[config.mk]
export PLATFORM = ihp-sg13g2
export DESIGN_NAME = nucl_ascii_serializer
export DESIGN_NICKNAME = d
export VERILOG_FILES = /design/src/rtl/nucl_ascii_serializer.sv
export SDC_FILE = /design/constraint.sdc
export NUM_CORES = 1
export LEC_CHECK = 0
export ABC_AREA = 1
export BUFFER_PORTS_ARGS = -buffer_cell sg13g2_buf_4
export CORE_ASPECT_RATIO = 0.8
export CORE_MARGIN = 20
export CORE_UTILIZATION = 50
export DETAILED_ROUTE_END_ITERATION = 12
export MAX_ROUTING_LAYER = Metal4
export PLACE_DENSITY = 0.71
export SETUP_SLACK_MARGIN = 0.02
export SYNTH_ARGS = -nofsm -noshare
export SYNTH_HDL_FRONTEND = slang
export SYNTH_SLANG_ARGS = --single-unit
[constraint.sdc]
create_clock -name clk -period 1.8 [get_ports clk]
set_input_delay 0.36 -clock clk [delete_from_list [all_inputs] [get_ports clk]]
set_output_delay 0.36 -clock clk [all_outputs]
set_load 0.005 [all_outputs]
[src/rtl/nucl_ascii_serializer.sv]
// nucl_ascii_serializer
//   Turns packed 2-bit nucleotide words (16 per 32-bit word, nucleotide 0 in
//   bits [31:30]) into an ASCII character stream. The stream is truncated to a
//   sequence length that is latched when start is accepted.
//   Build option: define NUCL_FASTA_WRAP_EN to insert 8'h0A after every
//   LINE_LEN nucleotides and after the final nucleotide.
// Ports
//   clk, reset     clock; asynchronous active-low reset
//   start, seq_len begin a sequence of seq_len nucleotides (ignored while busy)
//   in_valid/in_ready/in_data    packed word input
//   out_valid/out_ready/out_char ASCII output; out_last marks the final char
//   busy           sequence in progress
//   done           one-cycle pulse after the final char is accepted
//
// state  | meaning
// S_IDLE | waiting for start
// S_RUN  | emitting nucleotides from the FIFO head
// S_NL   | emitting a line break (wrap build only)
module nucl_ascii_serializer #(
  parameter int unsigned FIFO_DEPTH = 4,
  parameter int unsigned LEN_W      = 16,
  parameter int unsigned LINE_LEN   = 60
) (
  input  logic             clk,
  input  logic             reset,
  input  logic             start,
  input  logic [LEN_W-1:0] seq_len,
  input  logic             in_valid,
  input  logic [31:0]      in_data,
  output logic             in_ready,
  output logic             out_valid,
  output logic [7:0]       out_char,
  input  logic             out_ready,
  output logic             out_last,
  output logic             busy,
  output logic             done
);
  localparam int unsigned AW = $clog2(FIFO_DEPTH);

  typedef enum logic [1:0] {S_IDLE, S_RUN, S_NL} state_t;

  state_t           state, state_nx;
  logic [31:0]      mem [FIFO_DEPTH];
  logic [AW:0]      wr_ptr, rd_ptr;
  logic [LEN_W-1:0] len_q, words_needed, words_acc, nucl_cnt;
  logic [3:0]       nib_idx;
  logic             done_q;
  logic             fifo_empty, fifo_full;
  logic             push, pop, nucl_fire, seq_end, start_ok, start_zero;
  logic             nucl_last, seq_complete;
  logic [31:0]      head, head_sh;
  logic [7:0]       nucl_ascii;
`ifdef NUCL_FASTA_WRAP_EN
  localparam logic [LEN_W-1:0] LINE_LAST = LEN_W'(LINE_LEN - 1);
  logic [LEN_W-1:0] line_cnt;
`endif

  // Extra pointer bit distinguishes full from empty when the indices match.
  assign fifo_empty = (wr_ptr == rd_ptr);
  assign fifo_full  = (wr_ptr[AW] != rd_ptr[AW]) && (wr_ptr[AW-1:0] == rd_ptr[AW-1:0]);

  assign head    = mem[rd_ptr[AW-1:0]];
  assign head_sh = head << {nib_idx, 1'b0};

  always_comb begin
    case (head_sh[31:30])
      2'b00:   nucl_ascii = 8'h41;
      2'b01:   nucl_ascii = 8'h43;
      2'b10:   nucl_ascii = 8'h47;
      default: nucl_ascii = 8'h54;
    endcase
  end

  assign nucl_last    = (nucl_cnt == len_q - LEN_W'(1));
  assign seq_complete = (nucl_cnt == len_q);
  assign start_ok     = (state == S_IDLE) && start && (seq_len != '0);
  assign start_zero   = (state == S_IDLE) && start && (seq_len == '0);

  always_comb begin
    state_nx  = state;
    in_ready  = 1'b0;
    out_valid = 1'b0;
    out_char  = 8'h00;
    out_last  = 1'b0;
    nucl_fire = 1'b0;
    pop       = 1'b0;
    seq_end   = 1'b0;
    case (state)
      S_IDLE: begin
        if (start_ok) state_nx = S_RUN;
      end
      S_RUN: begin
        in_ready  = !fifo_full && (words_acc < words_needed);
        out_valid = !fifo_empty;
        if (!fifo_empty) begin
          out_char = nucl_ascii;
`ifndef NUCL_FASTA_WRAP_EN
          out_last = nucl_last;
`endif
        end
        if (out_valid && out_ready) begin
          nucl_fire = 1'b1;
          // Pop also on the final nucleotide so a partial word's tail is dropped.
          pop = nucl_last || (nib_idx == 4'hF);
`ifdef NUCL_FASTA_WRAP_EN
          if (nucl_last || (line_cnt == LINE_LAST)) state_nx = S_NL;
`else
          if (nucl_last) begin
            state_nx = S_IDLE;
            seq_end  = 1'b1;
          end
`endif
        end
      end
      S_NL: begin
        out_valid = 1'b1;
        out_char  = 8'h0A;
        out_last  = seq_complete;
        if (out_ready) begin
          state_nx = seq_complete ? S_IDLE : S_RUN;
          seq_end  = seq_complete;
        end
      end
      default: state_nx = S_IDLE;
    endcase
  end

  assign push = in_valid && in_ready;
  assign busy = (state != S_IDLE);
  assign done = done_q;

  always_ff @(posedge clk or negedge reset) begin
    if (!reset) state <= S_IDLE;
    else        state <= state_nx;
  end

  always_ff @(posedge clk or negedge reset) begin
    if (!reset) begin
      wr_ptr       <= '0;
      rd_ptr       <= '0;
      len_q        <= '0;
      words_needed <= '0;
      words_acc    <= '0;
      nucl_cnt     <= '0;
      nib_idx      <= '0;
      done_q       <= 1'b0;
`ifdef NUCL_FASTA_WRAP_EN
      line_cnt     <= '0;
`endif
    end else begin
      done_q <= seq_end || start_zero;
      if (push) wr_ptr <= wr_ptr + 1'b1;
      if (pop)  rd_ptr <= rd_ptr + 1'b1;
      if (start_ok) begin
        len_q        <= seq_len;
        words_needed <= LEN_W'(seq_len[LEN_W-1:4]) + LEN_W'(|seq_len[3:0]);
        words_acc    <= '0;
        nucl_cnt     <= '0;
        nib_idx      <= '0;
`ifdef NUCL_FASTA_WRAP_EN
        line_cnt     <= '0;
`endif
      end else begin
        if (push) words_acc <= words_acc + LEN_W'(1);
        if (nucl_fire) begin
          nucl_cnt <= nucl_cnt + LEN_W'(1);
          nib_idx  <= pop ? 4'h0 : nib_idx + 4'h1;
`ifdef NUCL_FASTA_WRAP_EN
          line_cnt <= line_cnt + LEN_W'(1);
`endif
        end
`ifdef NUCL_FASTA_WRAP_EN
        if ((state == S_NL) && out_ready) line_cnt <= '0;
`endif
      end
    end
  end

  // Storage carries no reset; the pointers alone define FIFO contents.
  always_ff @(posedge clk) begin
    if (push) mem[wr_ptr[AW-1:0]] <= in_data;
  end

endmodule

==> impl_metrics.tcl, run 1 <==
set metrics [dict create \
    io_pins 66 \
    area_growth_pct 38.9 \
    finalHoldViolations 0 \
    cts_num_sinks 201 \
    violations "negative setup slack" \
    grt_use_total_pct 13.2 \
    grt_pass1_vias 9886 \
    dp_hpwl_um 30800 \
    fill_cells 1672 \
    drv_fanout 0 \
    drt-initial-drc-count 558 \
    hold_class "input pin to flip-flop" \
    whs_ns 0.228 \
    wl_metal4_um 1480 \
    grt_pass1_wl_um 63000 \
    synth_area_leaders "dfrbpq_1 52%, nand2_1 12%, nand3_1 6.7%" \
    die_h_um 214 \
    synth.avg_cell_area_um2 14.4 \
    preCtsSetupSlack_ns -0.204 \
    outcome "finished with violations" \
    cts_tree "done" \
    wl_per_cell_um 24.6 \
    core_area_um2 37000 \
    path_clk_slew_ns 0.03 \
    clockBufferDepth 3 \
    synth-main-ff-cell "dfrbpq_1" \
    antenna_cells 0 \
    timing.final.ws_setup_ns -0.501 \
    stdcell_area_um2 26300 \
    syn_area_um2 18900 \
    gr-max-usage-layer "Metal2" \
    crit_path_end_kind "output pin" \
    grt_max_degree 9 \
    ys_ff_latch 201 \
    drc_errors 0 \
    dp.cells 1651 \
    cts-root-buf "buf_8" \
    dr.pass1.iters 5 \
    grt.metal2_usage_pct 21.9 \
    metal3_length_um 19100 \
    placed_area_um2 22300 \
    worst_pin_slew_ns 0.271 \
    yosysTopAreaCellShare_pct 52.0 \
    gr-total-overflow 0 \
    drive_gt1_share_pct 22.3 \
    nNetsFinal 1781 \
    nWellTaps 0 \
    fin_setup_tns_ns -3.86 \
    postRouteWirelength_um 42500 \
    fin_cells 1730 \
    vias_per_cell 5.62 \
    slew_violations 0 \
    critPathKind "flip-flop to output pin" \
    holdBufCountCts 0 \
    grt.metal4_usage_pct 0.0159 \
    cpLargestDelayFamily "simple AND/OR/NAND/NOR gates" \
    die-area_um2 55100 \
    vias 9719 \
    critPathLaunchType "flip-flop" \
    ir_drop_v 0.0262 \
    path_max_fanout 4 \
    slowest_delay_ns 0.21 \
    postSynthCellCount 1311 \
    num_rows 45 \
    ys_seq_area_share_pct 52.0 \
    synth_area_leader_cell "dfrbpq_1" \
    cts_buffers 31 \
    cp_cell_sequence "nor2_2 > nand4_1 > buf_2 > nor3_2 > nand3_1 > nor3_2 > nand4_1 > o21ai_1 > o21ai_1 > a21oi_1 > nand3_1 > inv_1 > buf_4" \
    pwr_density_cell_nw_per_um2 745 \
    finClkSkew_ns 0.0100 \
    clock_latency_ns 0.31 \
    maxSlewHeadroom_pct 89.2 \
    ctsHtreeMaxLevel 2 \
    worstPathArrival_ns 1.94 \
    maxCapViolCount 0 \
    rsz0062_at_grt "true" \
    ys.warnings.count 1 \
    grt_util_metal3_pct 16.7 \
    gp_congestion 0.585 \
    cp.buffers_inverters 3 \
    fmax_mhz 435 \
    start_util_pct 51.2 \
    finalCritPeriodShare_pct 128 \
    drt-metal2-wl_um 22000 \
    antenna_found_initial 0 \
    ys_types 30 \
    finalSetupViolations 15 \
    cp_data_required_time_ns 1.44 \
    die_x_um 258 \
    io_buffer_count 62 \
    leakagePower_nw 892 \
    p_total_mw 19.6 \
    postRouteAntennaNets 0 \
    postLayoutCoreUtil_pct 71.1 \
    cp_slowest_cell "nand4_1" \
    period_needed_ns 2.30 \
]
## cells in the mapped netlist, types with 5 or more instances
| library cell | n |
|---|---|
| nand2_1 | 312 |
| dfrbpq_1 | 201 |
| inv_1 | 142 |
| nand3_1 | 139 |
| o21ai_1 | 128 |
| nor2_1 | 77 |
| buf_1 | 69 |
| nand2b_1 | 52 |
| a21oi_1 | 47 |
| a22oi_1 | 32 |
| xnor2_1 | 22 |
| nor3_1 | 18 |
| nand4_1 | 13 |
| a21o_1 | 8 |
| nor4_1 | 7 |
| a221oi_1 | 6 |
| and2_1 | 6 |
| nand2_2 | 5 |
## layer usage
layer / vias to the layer above / share of wire (%)
Metal1: 5146 / -
Metal2: 4325 / 52
Metal3: 248 / 45
Metal4: 0 / 3.5
Metal5: - / 0
## report_power, final
part | total [mW] | switching [mW] | internal, mW
Sequential | 9.27 | 0.831 | 8.43
Combinational | 6.46 | 3.18 | 3.28
Clock | 3.87 | 1.34 | 2.53
Total | 19.6 | 5.35 | 14.2
## layout make-up
cell class | count | area [um2] | area share (%)
sequential | 201 | 9860 | 37.5
timing repair buffer | 329 | 4930 | 18.7
multi-input combinational | 892 | 8320 | 31.6
tie | 131 | 951 | 3.62
clock inverter | 1 | 5.44 | 0.0207
clock buffer | 34 | 1430 | 5.45
inverter | 142 | 802 | 3.05
## cell families (layout without fill, tap and decap cells)
kind of cell	after synthesis	after routing	share of synthesized area, %
simple gates	645	645	27.7
mux	2	2	0.192
flops	201	201	52.0
compound gates	221	221	11.2
xor+xnor	24	24	1.84
other cells	2	131	0.0766
buf+inv	216	506	6.99
## flip-flops by register name, summed over array words and instances, names as in the netlist
name / count
words_needed: 13
words_acc: 16
mem: 128
nib_idx: 4
done: 1
state: 1
nucl_cnt: 16
len_q: 16
rd_ptr: 3
wr_ptr: 3
## worst paths after layout
kind                                           start                     endpoint  slack [ns]  cells past startpoint
max in group asynchronous                      reset  words_needed[2]$_DFFE_PN0P_        0.96                      3
setup reg to reg                len_q[1]$_DFFE_PN0P_        rd_ptr[1]$_DFFE_PN0P_       -0.27                     18
setup / recovery                len_q[1]$_DFFE_PN0P_                     out_last       -0.50                     13
hold reg to reg            words_acc[13]$_DFFE_PN0P_    words_acc[13]$_DFFE_PN0P_        0.28                      2
min in group asynchronous                      reset         len_q[1]$_DFFE_PN0P_        0.28                      1
hold / removal                           in_data[19]         mem[0][19]$_DFFE_PP_        0.23                      3
## layout by cell type (no fill, tap or decap), types with 2 or more instances in the layout
cell / n
dfrbpq_1: 195
nand2_1: 181
buf_1: 156
nand3_1: 139
nand2_2: 136
inv_1: 133
o21ai_1: 128
tiehi: 128
nor2_1: 69
buf_4: 69
buf_16: 60
buf_8: 55
nand2b_1: 52
a21oi_1: 44
a22oi_1: 32
buf_2: 23
xnor2_1: 22
nor3_1: 14
nand4_1: 13
nor2_2: 11
nor3_2: 8
a21o_1: 8
inv_2: 7
nor4_1: 6
a221oi_1: 6
dfrbpq_2: 6
and2_1: 4
nand3b_1: 3
nor2b_1: 3
inv_4: 3
a21oi_2: 3
tielo: 3
and2_2: 2
xor2_1: 2
mux2_1: 2
## worst register-to-register path, stage by stage (launching register included)
cell      delay, ns
dfrbpq_2       0.18
nor2_2         0.06
nand4_1        0.10
buf_2          0.12
nor3_2         0.10
nand3_1        0.17
nor3_2         0.14
nand4_1        0.21
o21ai_1        0.16
buf_1          0.10
buf_1          0.07
nand2_2        0.05
nor2_2         0.06
nand3_1        0.08
buf_4          0.11
buf_1          0.07
buf_1          0.07
nand3_1        0.04
nand2_1        0.06
## repair_timing
item | 4_1_cts | 5_1_grt
setup buffers | 18 | 29
cloned | 0 | 0
resized for setup | 60 | 268
pin swaps | 16 | 50
endpoints found under the setup margin | 125 | 164
(Power assumes the default switching activity.)
==> inputs of run 2 (changes only) <==
ABC_AREA = 0   (was 1)
PLACE_DENSITY = 0.72   (was 0.71)
==> run 2 against run 1 <==
Against the previous run: the run still ends with negative setup slack unresolved; combinational power is 25% lower; power is 9.8% lower; register-to-register slack better by 0.21 ns; worst hold slack better by 0.015 ns.
==> impl_metrics.tcl, run 2 <==
set metrics [dict create \
    cts-root-buf "buf_8" \
    violations "negative setup slack" \
    final_cell_mix "195 x dfrbpq_1, 142 x mux2_1, 128 x tiehi" \
    die_x_um 253 \
    critPathKind "flip-flop to output pin" \
    nWellTaps 0 \
    area_growth_pct 26.6 \
    die-area_um2 53400 \
    ir_drop_v 0.0312 \
    period_needed_ns 2.11 \
    finalCritPeriodShare_pct 117 \
    cpLargestDelayFamily "simple AND/OR/NAND/NOR gates" \
    nNetsFinal 1190 \
    die_h_um 211 \
    worst_pin_slew_ns 0.271 \
    cp_slowest_cell "nor4_2" \
    cp_cell_sequence "nor4_2 > nand4_1 > buf_2 > xor2_1 > a221oi_1 > a21o_1 > or3_2 > nor2_2 > buf_8" \
    core_area_um2 35400 \
    whs_ns 0.243 \
    fin_setup_tns_ns -3.91 \
    ys_seq_area_share_pct 54.0 \
    outcome "finished with violations" \
    critPathLaunchType "flip-flop" \
    timing.final.ws_setup_ns -0.306 \
    largest_reg_flops 128 \
    io_pins 66 \
    maxSlewHeadroom_pct 89.2 \
    antenna_found_initial 0 \
    finalSetupViolations 91 \
    synth-main-ff-cell "dfrbpq_1" \
    dp_hpwl_um 23700 \
    crit_path_end_kind "output pin" \
    vias_per_cell 5.97 \
    grt_pass1_wl_um 49700 \
    min-delay-start "seq_len[12]" \
    worstHoldEndpoint "len_q[12]$_DFFE_PN0P_" \
    slew_violations 0 \
    ys_ff_latch 201 \
    yosysTopAreaCellShare_pct 54.0 \
    synth_common_cells "201 x dfrbpq_1, 142 x mux2_1, 45 x nor2_1, 41 x nand2_1, 36 x xnor2_1" \
    postLayoutCoreUtil_pct 65.1 \
    dp.cells 1068 \
    ys.warnings.count 1 \
    num_rows 44 \
    drt-initial-drc-count 190 \
    drc_errors 0 \
    cts_num_sinks 201 \
    rrSetupSlack_ns -0.06 \
    maxCapViolCount 0 \
    reg2reg_depth 14 \
    synth_area_leader_cell "dfrbpq_1" \
    cts_buffers 31 \
    drive_gt1_share_pct 18.5 \
    final_common_cell "dfrbpq_1" \
    io_buffer_count 62 \
    worstPathArrival_ns 1.75 \
    yosysMostFrequentCell "dfrbpq_1" \
    cp.buffers_inverters 2 \
    postSynthCellCount 822 \
    hold_class "input pin to flip-flop" \
    rr_endpoint "mem[3][10]$_DFFE_PP_" \
    drv_fanout 0 \
    pwr_density_cell_nw_per_um2 766 \
    path_clk_slew_ns 0.03 \
    dr.pass1.iters 4 \
    start_util_pct 51.4 \
    finClkSkew_ns 0.0124 \
    cts_tree "done" \
    gr-total-overflow 0 \
    path_max_fanout 3 \
    ys_types 38 \
    r2r_start "rd_ptr[0]$_DFFE_PN0P_" \
    preCtsSetupSlack_ns -0.178 \
    vias 6797 \
    ctsHtreeMaxLevel 2 \
    postRouteAntennaNets 0 \
    leakagePower_nw 968 \
    syn_area_um2 18200 \
    hold_depth 3 \
    gp_congestion 0.604 \
    grt_use_total_pct 10.8 \
    clockBufferDepth 3 \
    synth.avg_cell_area_um2 22.2 \
    synth_area_leaders "dfrbpq_1 54%, mux2_1 14%, mux4_1 6.7%" \
    fin_cells 1139 \
    clock_latency_ns 0.31 \
    slowest_delay_ns 0.20 \
    antenna_cells 0 \
    rsz0062_at_grt "true" \
    wl_per_cell_um 28.1 \
    fmax_mhz 475 \
    cp_data_required_time_ns 1.44 \
    postRouteWirelength_um 32000 \
    grt_pass1_vias 7375 \
    finalHoldViolations 0 \
    grt_max_degree 9 \
    holdBufCountCts 0 \
]
## run 2: how the worst max path moves through the flow
| stage | startpoint | to | slack (ns) | cells after the start |
|---|---|---|---|---|
| after floorplan | len_q[1]$_DFFE_PN0P_ | out_last | 0.08 | 9 |
| after global placement | rd_ptr[0]$_DFFE_PN0P_ | out_char[4] | -0.04 | 10 |
| after global routing | len_q[3]$_DFFE_PN0P_ | out_last | -0.43 | 9 |
| after CTS | len_q[7]$_DFFE_PN0P_ | out_last | -0.28 | 9 |
| final | len_q[3]$_DFFE_PN0P_ | out_last | -0.31 | 9 |
| after detailed placement | rd_ptr[0]$_DFFE_PN0P_ | mem[0][3]$_DFFE_PP_ | -0.18 | 12 |
## run 2: stage by stage
stage          total power, mW  cell area (um2)
2_1_floorplan             11.9            19200
6_report                  17.7            23100
3_3_place_gp              13.3            20700
3_5_place_dp              13.3            20700
4_1_cts                   17.5            22700
5_1_grt                   18.4            23100
## run 2: area by class of cell
class,instances,area [um2]
clock buffer,34,1430
sequential,201,9860
tie,131,951
timing repair buffer,217,3080
fill,1604,12400
multi-input combinational,532,7620
inverter,23,127
clock inverter,1,5.44
## run 2: power by group
part	switching, mW	internal (mW)
clock network	1.31	2.53
logic	1.79	3.07
registers	0.674	8.30
## run 2: kinds of logic after synthesis
logic type,count (synthesis),synth area share [%]
buffers and inverters,87,4.70
muxes,175,20.9
other,2,0.0796
xor gates and xnor gates,62,4.94
AOI/OAI and AO/OA,75,4.18
and+or+nand+nor,220,11.2
DFF,201,54.0
## run 2: layer usage
layer | GRT usage (%) | wire, um | up-vias
Metal1 | - | - | 3611
Metal2 | 18.2 | 16700 | 3142
Metal3 | 13.3 | 15100 | 44
Metal4 | 0 | 173 | 0
Metal5 | - | 0 | -
## run 2: worst min-delay path, cell delays in order
cell	delay, ns
buf_4	0.07
nand2_1	0.04
o21ai_1	0.04
## run 2: timing repair
item | CTS | global route
setup buffers | 16 | 24
gates cloned | 0 | 0
pin swaps | 21 | 27
hold endpoints to repair | 0 | 0
setup endpoints to repair | 17 | 150
gates resized for setup | 52 | 31
==> inputs of run 3 (changes only) <==
==> constraint.sdc (replaced) <==
create_clock -name clk -period 1.8 [get_ports clk]
set_input_delay 0.09 -clock clk [delete_from_list [all_inputs] [get_ports clk]]
set_output_delay 0.09 -clock clk [all_outputs]
set_load 0.005 [all_outputs]
==> run 3 against run 2 <==
Against the previous run: the flow now finishes without violations; wire length rose by 1.1%; combinational power down 6.4%; global-route usage up 0.23 points; final area decreased by 0.39%; register-to-register slack gained 0.09 ns; clock power is essentially flat.
==> impl_metrics.tcl, run 3 (same netlist as run 2, synthesis figures left out) <==
set metrics [dict create \
    crit_path_end_kind "output pin" \
    path_max_fanout 7 \
    cts_tree "done" \
    rsz0062_at_grt "true" \
    leakagePower_nw 970 \
    nNetsFinal 1207 \
    postRouteWirelength_um 32300 \
    drc_errors 0 \
    timing.final.ws_setup_ns 0.0142 \
    rrSetupSlack_ns 0.03 \
    final_cell_mix "193 x dfrbpq_1, 142 x mux2_1, 128 x tiehi" \
    cts-root-buf "buf_8" \
    slowest_delay_ns 0.25 \
    die_h_um 211 \
    gp_congestion 0.612 \
    grt_max_degree 9 \
    drv_fanout 0 \
    wl_per_cell_um 28.0 \
    cp_data_required_time_ns 1.71 \
    io_pins 66 \
    start_util_pct 51.4 \
    fin_setup_tns_ns 0 \
    finClkSkew_ns 0.00734 \
    ir_drop_v 0.0201 \
    preCtsSetupSlack_ns 0.0338 \
    dp_hpwl_um 23400 \
    antenna_found_initial 0 \
    maxSlewHeadroom_pct 88.2 \
    ctsHtreeMaxLevel 2 \
    dr.pass1.iters 4 \
    dp.cells 1044 \
    placed_area_um2 20200 \
    finalSetupViolations 0 \
    period_needed_ns 1.79 \
    clock_latency_ns 0.30 \
    cp_slowest_cell "mux4_1" \
    finalCritPeriodShare_pct 99.2 \
    metal3_length_um 15000 \
    grt_pass1_wl_um 50400 \
    pwr_density_cell_nw_per_um2 755 \
    num_rows 44 \
    area_growth_pct 26.1 \
    largest_reg_flops 128 \
    antenna_cells 0 \
    maxCapViolCount 0 \
    fmax_mhz 560 \
    nWellTaps 0 \
    cp.buffers_inverters 4 \
    postRouteAntennaNets 0 \
    drt-initial-drc-count 226 \
    io_buffer_count 62 \
    hold_class "input pin to flip-flop" \
    grt_pass1_vias 7424 \
    critPathKind "flip-flop to output pin" \
    vias 6822 \
    whs_ns 0.0182 \
    final_common_cell "dfrbpq_1" \
    postLayoutCoreUtil_pct 64.9 \
    vias_per_cell 5.90 \
    grt_use_total_pct 11.0 \
    path_clk_slew_ns 0.03 \
    die_x_um 253 \
    critPathLaunchType "flip-flop" \
    cts_buffers 31 \
    core_area_um2 35400 \
    cts_num_sinks 201 \
    cp_cell_sequence "buf_8 > buf_16 > buf_2 > mux4_1 > a22oi_1 > nand3_1 > nand2_1 > a21oi_2 > xnor2_1 > nor2_1 > buf_4" \
    p_total_mw 17.4 \
    clockBufferDepth 3 \
    fin_cells 1156 \
    gr-total-overflow 0 \
    finalHoldViolations 0 \
    stdcell_area_um2 23000 \
    slew_violations 0 \
    drt-metal2-wl_um 17000 \
    drive_gt1_share_pct 15.5 \
    worstPathArrival_ns 1.70 \
    wl_metal4_um 340 \
    die-area_um2 53400 \
    worst_pin_slew_ns 0.296 \
    cpLargestDelayFamily "buffers and inverters" \
    outcome "complete, no violations" \
]
## run 3: cell types whose count changed in the layout (fill, tap and decap cells not counted), moves of 3 or more
cell	previous run	this run
dlygate4sd3_1	0	49
buf_16	39	30
buf_2	23	20
buf_1	77	73
buf_8	39	21
## run 3: cell type report
| cell class | instances | area (um2) |
|---|---|---|
| inverters | 23 | 125 |
| repair buffers | 234 | 3020 |
| multi-input cells | 532 | 7590 |
| flip-flops and latches | 201 | 9860 |
| tie cells | 131 | 951 |
| clock inverters | 1 | 5.44 |
| clock buffers | 34 | 1430 |
| fillers | 1612 | 12500 |
## run 3: layer usage
metal	share of wire [%]	GRT usage, %
Metal5	0	-
Metal4	1.1	0
Metal3	46	13.4
Metal2	53	18.9
## run 3: report_power, final
group	internal (mW)	switching, mW
registers	8.30	0.661
logic	2.81	1.73
clock network	2.53	1.32
total	13.6	3.71
## run 3: worst register-to-register path: cells and delay by family, from the launching register on
kind | cells | stage delay (ns)
AO/OA/AOI/OAI | 3 | 0.38
AND/OR/NAND/NOR | 4 | 0.47
XOR/XNOR | 1 | 0.11
flip-flops | 1 | 0.23
buffers and inverters | 5 | 0.44
## run 3: what timing repair did
action                     CTS  global route
hold endpoints to repair   134             1
setup buffers               19             9
pin swaps                   15            16
setup endpoints to repair    5            92
hold buffers                48             1
resized for setup           39            29
## run 3: path summary, 6_finish.rpt
check / startpoint / depth (start not counted) / end
min in group asynchronous: reset / 2 / nucl_cnt[10]$_DFFE_PN0P_
max in group asynchronous: reset / 4 / words_acc[5]$_DFFE_PN0P_
hold / removal: in_valid / 3 / wr_ptr[1]$_DFFE_PN0P_
hold reg to reg: words_acc[14]$_DFFE_PN0P_ / 1 / words_acc[14]$_DFFE_PN0P_
setup / recovery: rd_ptr[0]$_DFFE_PN0P_ / 11 / out_char[1]
setup reg to reg: len_q[8]$_DFFE_PN0P_ / 13 / rd_ptr[1]$_DFFE_PN0P_
